### src/rtl/hazard_pkg.sv
// Shared forwarding codes and the register-match helper used by the hazard forwarding unit.
package hazard_pkg;

   localparam logic [1:0] FWD_NONE  = 2'b00;
   localparam logic [1:0] FWD_MEMWB = 2'b01;
   localparam logic [1:0] FWD_EXMEM = 2'b10;

   // Wide enough for any practical REG_AW; callers zero-extend with a size cast.
   localparam int unsigned IDX_W = 16;

   // x0 is hardwired to zero, so it never matches a producer.
   function automatic logic src_hit(input logic [IDX_W-1:0] idx,
                                    input logic             used,
                                    input logic [IDX_W-1:0] dst,
                                    input logic             we);
      return used & we & (idx != '0) & (idx == dst);
   endfunction

endpackage

### src/rtl/md_scoreboard.sv
// Tracks the single in-flight multi-cycle mul/div op: busy countdown and its destination.
module md_scoreboard
   import hazard_pkg::*;
#(
   parameter int unsigned REG_AW = 5,
   parameter int unsigned MD_LAT = 4
) (
   input  logic              clk,
   input  logic              rst_n,
   input  logic              launch,
   input  logic [REG_AW-1:0] dst,
   output logic              busy,
   output logic [REG_AW-1:0] busy_dst,
   output logic              wb_valid,
   output logic [REG_AW-1:0] wb_dst
);

   localparam int unsigned CW = $clog2(MD_LAT + 1);

   logic [CW-1:0]     cnt;
   logic [REG_AW-1:0] md_dst;

   // An asynchronous reset aborts the op outright; no writeback pulse follows.
   always_ff @(posedge clk or negedge rst_n) begin
      if (!rst_n) begin
         cnt    <= '0;
         md_dst <= '0;
      end else if (launch) begin
         cnt    <= CW'(MD_LAT);
         md_dst <= dst;
      end else if (cnt != '0) begin
         cnt <= cnt - CW'(1);
      end
   end

   always_comb begin
      busy     = (cnt != '0);
      busy_dst = md_dst;
      wb_valid = (cnt == CW'(1));
      wb_dst   = wb_valid ? md_dst : '0;
   end

endmodule

### src/rtl/hazard_forward_unit.sv
// Operand forwarding, load-use and mul/div hazard detection beside the ID/EX pipeline register.
module hazard_forward_unit
   import hazard_pkg::*;
#(
   parameter int unsigned REG_AW  = 5,
   parameter int unsigned NUM_SRC = 2,
   parameter int unsigned MD_LAT  = 4
) (
   input  logic                      clk,
   input  logic                      rst_n,
   input  logic                      id_valid,
   input  logic [NUM_SRC*REG_AW-1:0] id_src,
   input  logic [NUM_SRC-1:0]        id_src_used,
   input  logic [REG_AW-1:0]         id_dst,
   input  logic                      id_regwrite,
   input  logic                      id_is_load,
   input  logic                      id_is_md,
   input  logic                      flush,
   input  logic                      ex_mem_regwrite,
   input  logic [REG_AW-1:0]         ex_mem_dst,
   input  logic                      mem_wb_regwrite,
   input  logic [REG_AW-1:0]         mem_wb_dst,
   output logic [2*NUM_SRC-1:0]      fwd_sel,
   output logic                      stall,
   output logic                      bubble,
   output logic                      md_start,
   output logic                      md_busy,
   output logic                      md_wb_valid,
   output logic [REG_AW-1:0]         md_wb_dst
);

   logic                      ex_valid;
   logic [NUM_SRC*REG_AW-1:0] ex_src;
   logic [NUM_SRC-1:0]        ex_src_used;
   logic [REG_AW-1:0]         ex_dst;
   logic                      ex_regwrite;
   logic                      ex_is_load;
   logic                      ex_is_md;

   logic                      issue;
   logic                      md_pend;
   logic [REG_AW-1:0]         md_pend_dst;
   logic [REG_AW-1:0]         md_busy_dst;
   logic [NUM_SRC-1:0]        lu_hit;
   logic [NUM_SRC-1:0]        md_hit;
   logic                      stall_lu;
   logic                      stall_md;

   // ID/EX shadow: fields only move on issue, ex_valid drops to form the bubble.
   always_ff @(posedge clk or negedge rst_n) begin
      if (!rst_n) begin
         ex_valid    <= 1'b0;
         ex_src      <= '0;
         ex_src_used <= '0;
         ex_dst      <= '0;
         ex_regwrite <= 1'b0;
         ex_is_load  <= 1'b0;
         ex_is_md    <= 1'b0;
      end else if (issue) begin
         ex_valid    <= 1'b1;
         ex_src      <= id_src;
         ex_src_used <= id_src_used;
         ex_dst      <= id_dst;
         ex_regwrite <= id_regwrite;
         ex_is_load  <= id_is_load;
         ex_is_md    <= id_is_md;
      end else begin
         ex_valid <= 1'b0;
      end
   end

   for (genvar k = 0; k < NUM_SRC; k++) begin : g_src
      logic [REG_AW-1:0] ex_s;
      logic [REG_AW-1:0] id_s;
      logic [1:0]        sel;

      assign ex_s = ex_src[k*REG_AW +: REG_AW];
      assign id_s = id_src[k*REG_AW +: REG_AW];

      // EX/MEM holds the younger result, so it takes priority over MEM/WB.
      always_comb begin
         sel = FWD_NONE;
         if (ex_valid) begin
            if (src_hit(IDX_W'(ex_s), ex_src_used[k], IDX_W'(ex_mem_dst), ex_mem_regwrite)) begin
               sel = FWD_EXMEM;
            end else if (src_hit(IDX_W'(ex_s), ex_src_used[k], IDX_W'(mem_wb_dst),
                                 mem_wb_regwrite)) begin
               sel = FWD_MEMWB;
            end
         end
      end

      assign fwd_sel[2*k +: 2] = sel;
      assign lu_hit[k] = src_hit(IDX_W'(id_s), id_src_used[k], IDX_W'(ex_dst), 1'b1);
      assign md_hit[k] = src_hit(IDX_W'(id_s), id_src_used[k], IDX_W'(md_pend_dst), 1'b1);

      fwd_code_legal: assert property (@(posedge clk) disable iff (!rst_n) sel != 2'b11);
   end

   // Before the counter loads, the pending MD op still sits in EX.
   always_comb begin
      md_pend     = md_busy | (ex_valid & ex_is_md);
      md_pend_dst = md_busy ? md_busy_dst : ex_dst;
   end

   always_comb begin
      stall_lu = id_valid & ex_valid & ex_is_load & ex_regwrite & (ex_dst != '0) & (|lu_hit);
      stall_md = id_valid & md_pend &
                 ((|md_hit) |
                  src_hit(IDX_W'(id_dst), id_regwrite, IDX_W'(md_pend_dst), 1'b1) |
                  id_is_md);
      stall    = stall_lu | stall_md;
      bubble   = stall | flush;
      issue    = id_valid & ~stall & ~flush;
      md_start = ex_valid & ex_is_md;
   end

   md_scoreboard #(
      .REG_AW (REG_AW),
      .MD_LAT (MD_LAT)
   ) u_md_scoreboard (
      .clk      (clk),
      .rst_n    (rst_n),
      .launch   (md_start),
      .dst      (ex_dst),
      .busy     (md_busy),
      .busy_dst (md_busy_dst),
      .wb_valid (md_wb_valid),
      .wb_dst   (md_wb_dst)
   );

   md_start_idle: assert property (@(posedge clk) disable iff (!rst_n) md_start |-> !md_busy);
   md_wb_in_busy: assert property (@(posedge clk) disable iff (!rst_n) md_wb_valid |-> md_busy);

endmodule

### config.mk
export PLATFORM = ihp-sg13g2
export DESIGN_NAME = hazard_forward_unit
export DESIGN_NICKNAME = d
export VERILOG_FILES = /design/src/rtl/hazard_pkg.sv /design/src/rtl/md_scoreboard.sv /design/src/rtl/hazard_forward_unit.sv
export SDC_FILE = /design/constraint.sdc
export NUM_CORES = 1
export LEC_CHECK = 0
export ABC_AREA = 0
export BUFFER_PORTS_ARGS = -buffer_cell sg13g2_buf_2
export CORE_MARGIN = 20
export CORE_UTILIZATION = 55
export CTS_CLUSTER_DIAMETER = 60
export CTS_CLUSTER_SIZE = 7
export DETAILED_ROUTE_END_ITERATION = 6
export HOLD_SLACK_MARGIN = 0.06
export PLACE_DENSITY = 0.82
export REMOVE_ABC_BUFFERS = 1
export SLEW_MARGIN = 20
export SYNTH_ARGS = -nofsm -noshare
export SYNTH_HDL_FRONTEND = slang
export SYNTH_SLANG_ARGS = --single-unit
### constraint.sdc
create_clock -name clk -period 2.3 [get_ports clk]
set_input_delay 0.46 -clock clk [delete_from_list [all_inputs] [get_ports clk]]
set_output_delay 0.46 -clock clk [all_outputs]
set_load 0.1 [all_outputs]
==> qor.txt <==
Leading area contributor after synthesis -> dfrbpq_1
Sw Ratio -> 0.338
Max-cap violations -> 0
YS warnings -> 1
Worst slew margin -> 0.887
Post-Layout Inst Area -> 4120 µm²
CTS buffer count -> 9
# Taps -> 0
Area Growth Syn to Fin -> 18.4%
Postcts setup bufs -> 0
First-pass GRT wire length -> 10.6 mm
Antenna cells -> 0
CTS Buffer Depth -> 2
Clk pwr share -> 0.110
Comb pwr share -> 0.385
Clock tree sinks -> 29
Minimum clock period -> 2190 ps
TritonRoute pass-1 iters -> 4
FP Rows -> 20
Number of port buffers -> 49
Yosys reg bits -> 29
Switch Pwr -> 825 µW
GRT Util Overall -> 0.0703
Post-Syn Area -> 3480 µm²
Wire length per cell -> 26.7 µm
Status -> complete, no violations
CTS H-tree lvls -> 3
Crit. End Element -> primary output
Via count -> 1570
Global placement routability congestion -> 0.532
Flop pwr share -> 0.505
Iter 0 DRT Violations -> 93
Delay of the slowest critical-path stage -> 220 ps
Hold Path Class -> flop to flop
# nets final -> 297
Latest clock arrival within the worst-skew pair -> 220 ps
Share of cells above drive strength 1 -> 0.252
Synth cell types -> 28
Tot Pwr -> 2440 µW
Main synth FF type -> dfrbpq_1
Crit-path cells -> nor3_2 -> buf_2 -> mux2_1 -> mux2_1 -> nand4_1 -> and4_1 -> nor2_1 -> a21o_1 -> buf_4
I/O pins -> 50
Die area -> 14300 µm²
Worst-path clk slew -> 30 ps
Crit path required time -> 1840 ps
Final-report setup violation count -> 0
Lkg Pwr -> 0.139 µW
CP Class -> flop to primary output
Buf+Inv Stages, Crit Path -> 2
Initial Util -> 0.581
Horiz. Die Dim -> 120 µm
Fin. max-slew vios -> 0
Post-Place Cell Area -> 3960 µm²
Internal Power -> 1610 µW
Largest net degree at the start of global routing -> 9
CTS tree -> done
Top Family by Delay on Critical Path -> simple AND/OR/NAND/NOR gates
Post-synth top area share -> 0.408
Highest Clock Rate -> 0.456 GHz
Worst Path Max Fanout -> 5
Final wirelength -> 6.99 mm
CP most frequent cell -> mux2_1
Post-DRT Antenna Nets -> 0
Initial antenna violation count -> 0
Peak supply drop -> 4180 µV
CP startpoint kind -> flop
Pins over their fanout limit -> 0
Core area -> 5990 µm²
Pwr Density -> 592 nW/µm²
Final hold violations -> 0
CP max-delay cell -> dfrbpq_1
Worst Tran Pin Value -> 283 ps
WP data arrival -> 1730 ps
Vias in the first global route -> 1653
Crit share post-route -> 0.953
Worst Clk Skew -> 7.08 ps
Via/cell ratio -> 5.99
Top cells by area, synth -> dfrbpq_1 41%, mux2_1 14%, xor2_1 11%, xnor2_1 6.7%, nor4_1 4.1%
DP HPWL -> 5.66 mm
Clock Root Buffer -> buf_4
RSZ-0062 raised after global routing -> no
Die Height -> 120 µm
Seq/Total Area, Yosys -> 0.408
Mapped Cells -> 194
Total gr overflow -> 0
Synth Area per Inst -> 17.9 µm²
DRC viols -> 0
kinds of logic (layout without fill, tap and decap cells):
group | Yosys count | after routing | share of synthesized area
mux | 30 | 30 | 0.158
buf+inv | 16 | 84 | 0.0381
xor+xnor | 43 | 43 | 0.179
flops | 29 | 29 | 0.408
compound gates | 14 | 14 | 0.0428
simple gates | 62 | 62 | 0.173
power groups by stage:
stage | clock (µW) | combinational [µW] | sequential (µW)
6_report | 269 | 938 | 1230
5_1_grt | 297 | 1000 | 1260
4_1_cts | 273 | 928 | 1230
3_5_place_dp | 0 | 926 | 1240
3_3_place_gp | 0 | 903 | 1230
2_1_floorplan | 0 | 762 | 1160
state kept, by name, indices dropped and copies added (netlist names):
signal                    flops
u_md_scoreboard.busy_dst      5
ex_regwrite                   1
ex_is_md                      1
ex_dst                        5
ex_is_load                    1
u_md_scoreboard.cnt           3
ex_src                       10
ex_valid                      1
ex_src_used                   2
final cells by class:
cell class	count	area, µm²
clock buffer	9	131
clock inverter	3	16.3
fill	302	1870
inverter	13	78.0
multi-input combinational	149	1930
sequential	29	1420
timing repair buffer	59	546
synthesized netlist by cell type (3+ instances only):
cell type / n
nand2b_1: 6
nor4_1: 13
xnor2_1: 16
mux2_1: 27
o21ai_1: 7
nor2_1: 5
xor2_1: 27
mux2_2: 3
a21o_1: 3
nand2_1: 7
and2_1: 9
nor3_1: 5
nand4_1: 6
inv_1: 11
dfrbpq_1: 29
nand3_1: 4
worst reg2reg max path: stages, from the launching register on:
cell and delay, ps:
dfrbpq_1 220, nor3_2 150, buf_2 150, mux2_1 180, mux2_1 140, nand4_1 160
and4_1 140, o21ai_1 160, buf_8 140, buf_1 180, mux2_2 220
repair_timing:
item	CTS	global route
resized for setup	0	3
hold buffers	0	0
setup endpoints to repair	0	2
layer usage:
layer	wire (µm)	vias to the layer above	GRT usage
Metal2	4040	696	0.193
Metal1	-	834	-
Metal4	130	0	0
Metal5	0	-	0
Metal3	2830	40	0.100
final timing paths:
path                                               endpoint  slack (ps)                    from  cells past startpoint
worst max-delay path                                 bubble         110  u_md_scoreboard.cnt[0]                      9
worst min-delay path                         ex_src_used[0]         320          ex_src_used[0]                      1
worst max register to register                    ex_dst[2]         340  u_md_scoreboard.cnt[0]                     10
worst min register to register               ex_src_used[0]         320          ex_src_used[0]                      1
max in group asynchronous                         ex_src[4]        1380                   rst_n                      3
min in group asynchronous       u_md_scoreboard.busy_dst[0]         460                   rst_n                      1
metrics by stage:
| step | cells | util | setup slack, ps | hold WS, ps | TNS (ps) |
|---|---|---|---|---|---|
| global placement | 250 | 0.661 | 198 | 301 | 0 |
| detailed placement | 250 | 0.661 | 173 | 316 | 0 |
| CTS | 262 | 0.685 | 20.0 | 326 | 0 |
| floorplan | 191 | - | -193 | 291 | -1180 |
| global route | 262 | 0.688 | 14.5 | 338 | 0 |
| finish | 262 | 0.688 | 109 | 319 | 0 |
placed cells by master, fill, tap and decap left out:
cell / netlist / final
a21o_1: 3 / 3
a21oi_1: 2 / 2
a221oi_1: 2 / 2
and2_1: 9 / 9
and3_1: 1 / 1
and4_1: 2 / 2
buf_1: 1 / 8
buf_2: 0 / 48
buf_4: 0 / 11
buf_8: 2 / 1
dfrbpq_1: 29 / 29
inv_1: 11 / 14
inv_2: 1 / 1
inv_4: 1 / 1
mux2_1: 27 / 27
mux2_2: 3 / 3
nand2_1: 7 / 7
nand2b_1: 6 / 6
nand3_1: 4 / 4
nand4_1: 6 / 6
nor2_1: 5 / 5
nor2b_1: 1 / 1
nor3_1: 5 / 5
nor3_2: 1 / 1
nor4_1: 13 / 13
o21ai_1: 7 / 7
or2_1: 1 / 1
or4_1: 1 / 1
xnor2_1: 16 / 16
xor2_1: 27 / 27
No activity file was read; power rests on OpenSTA's default activity.
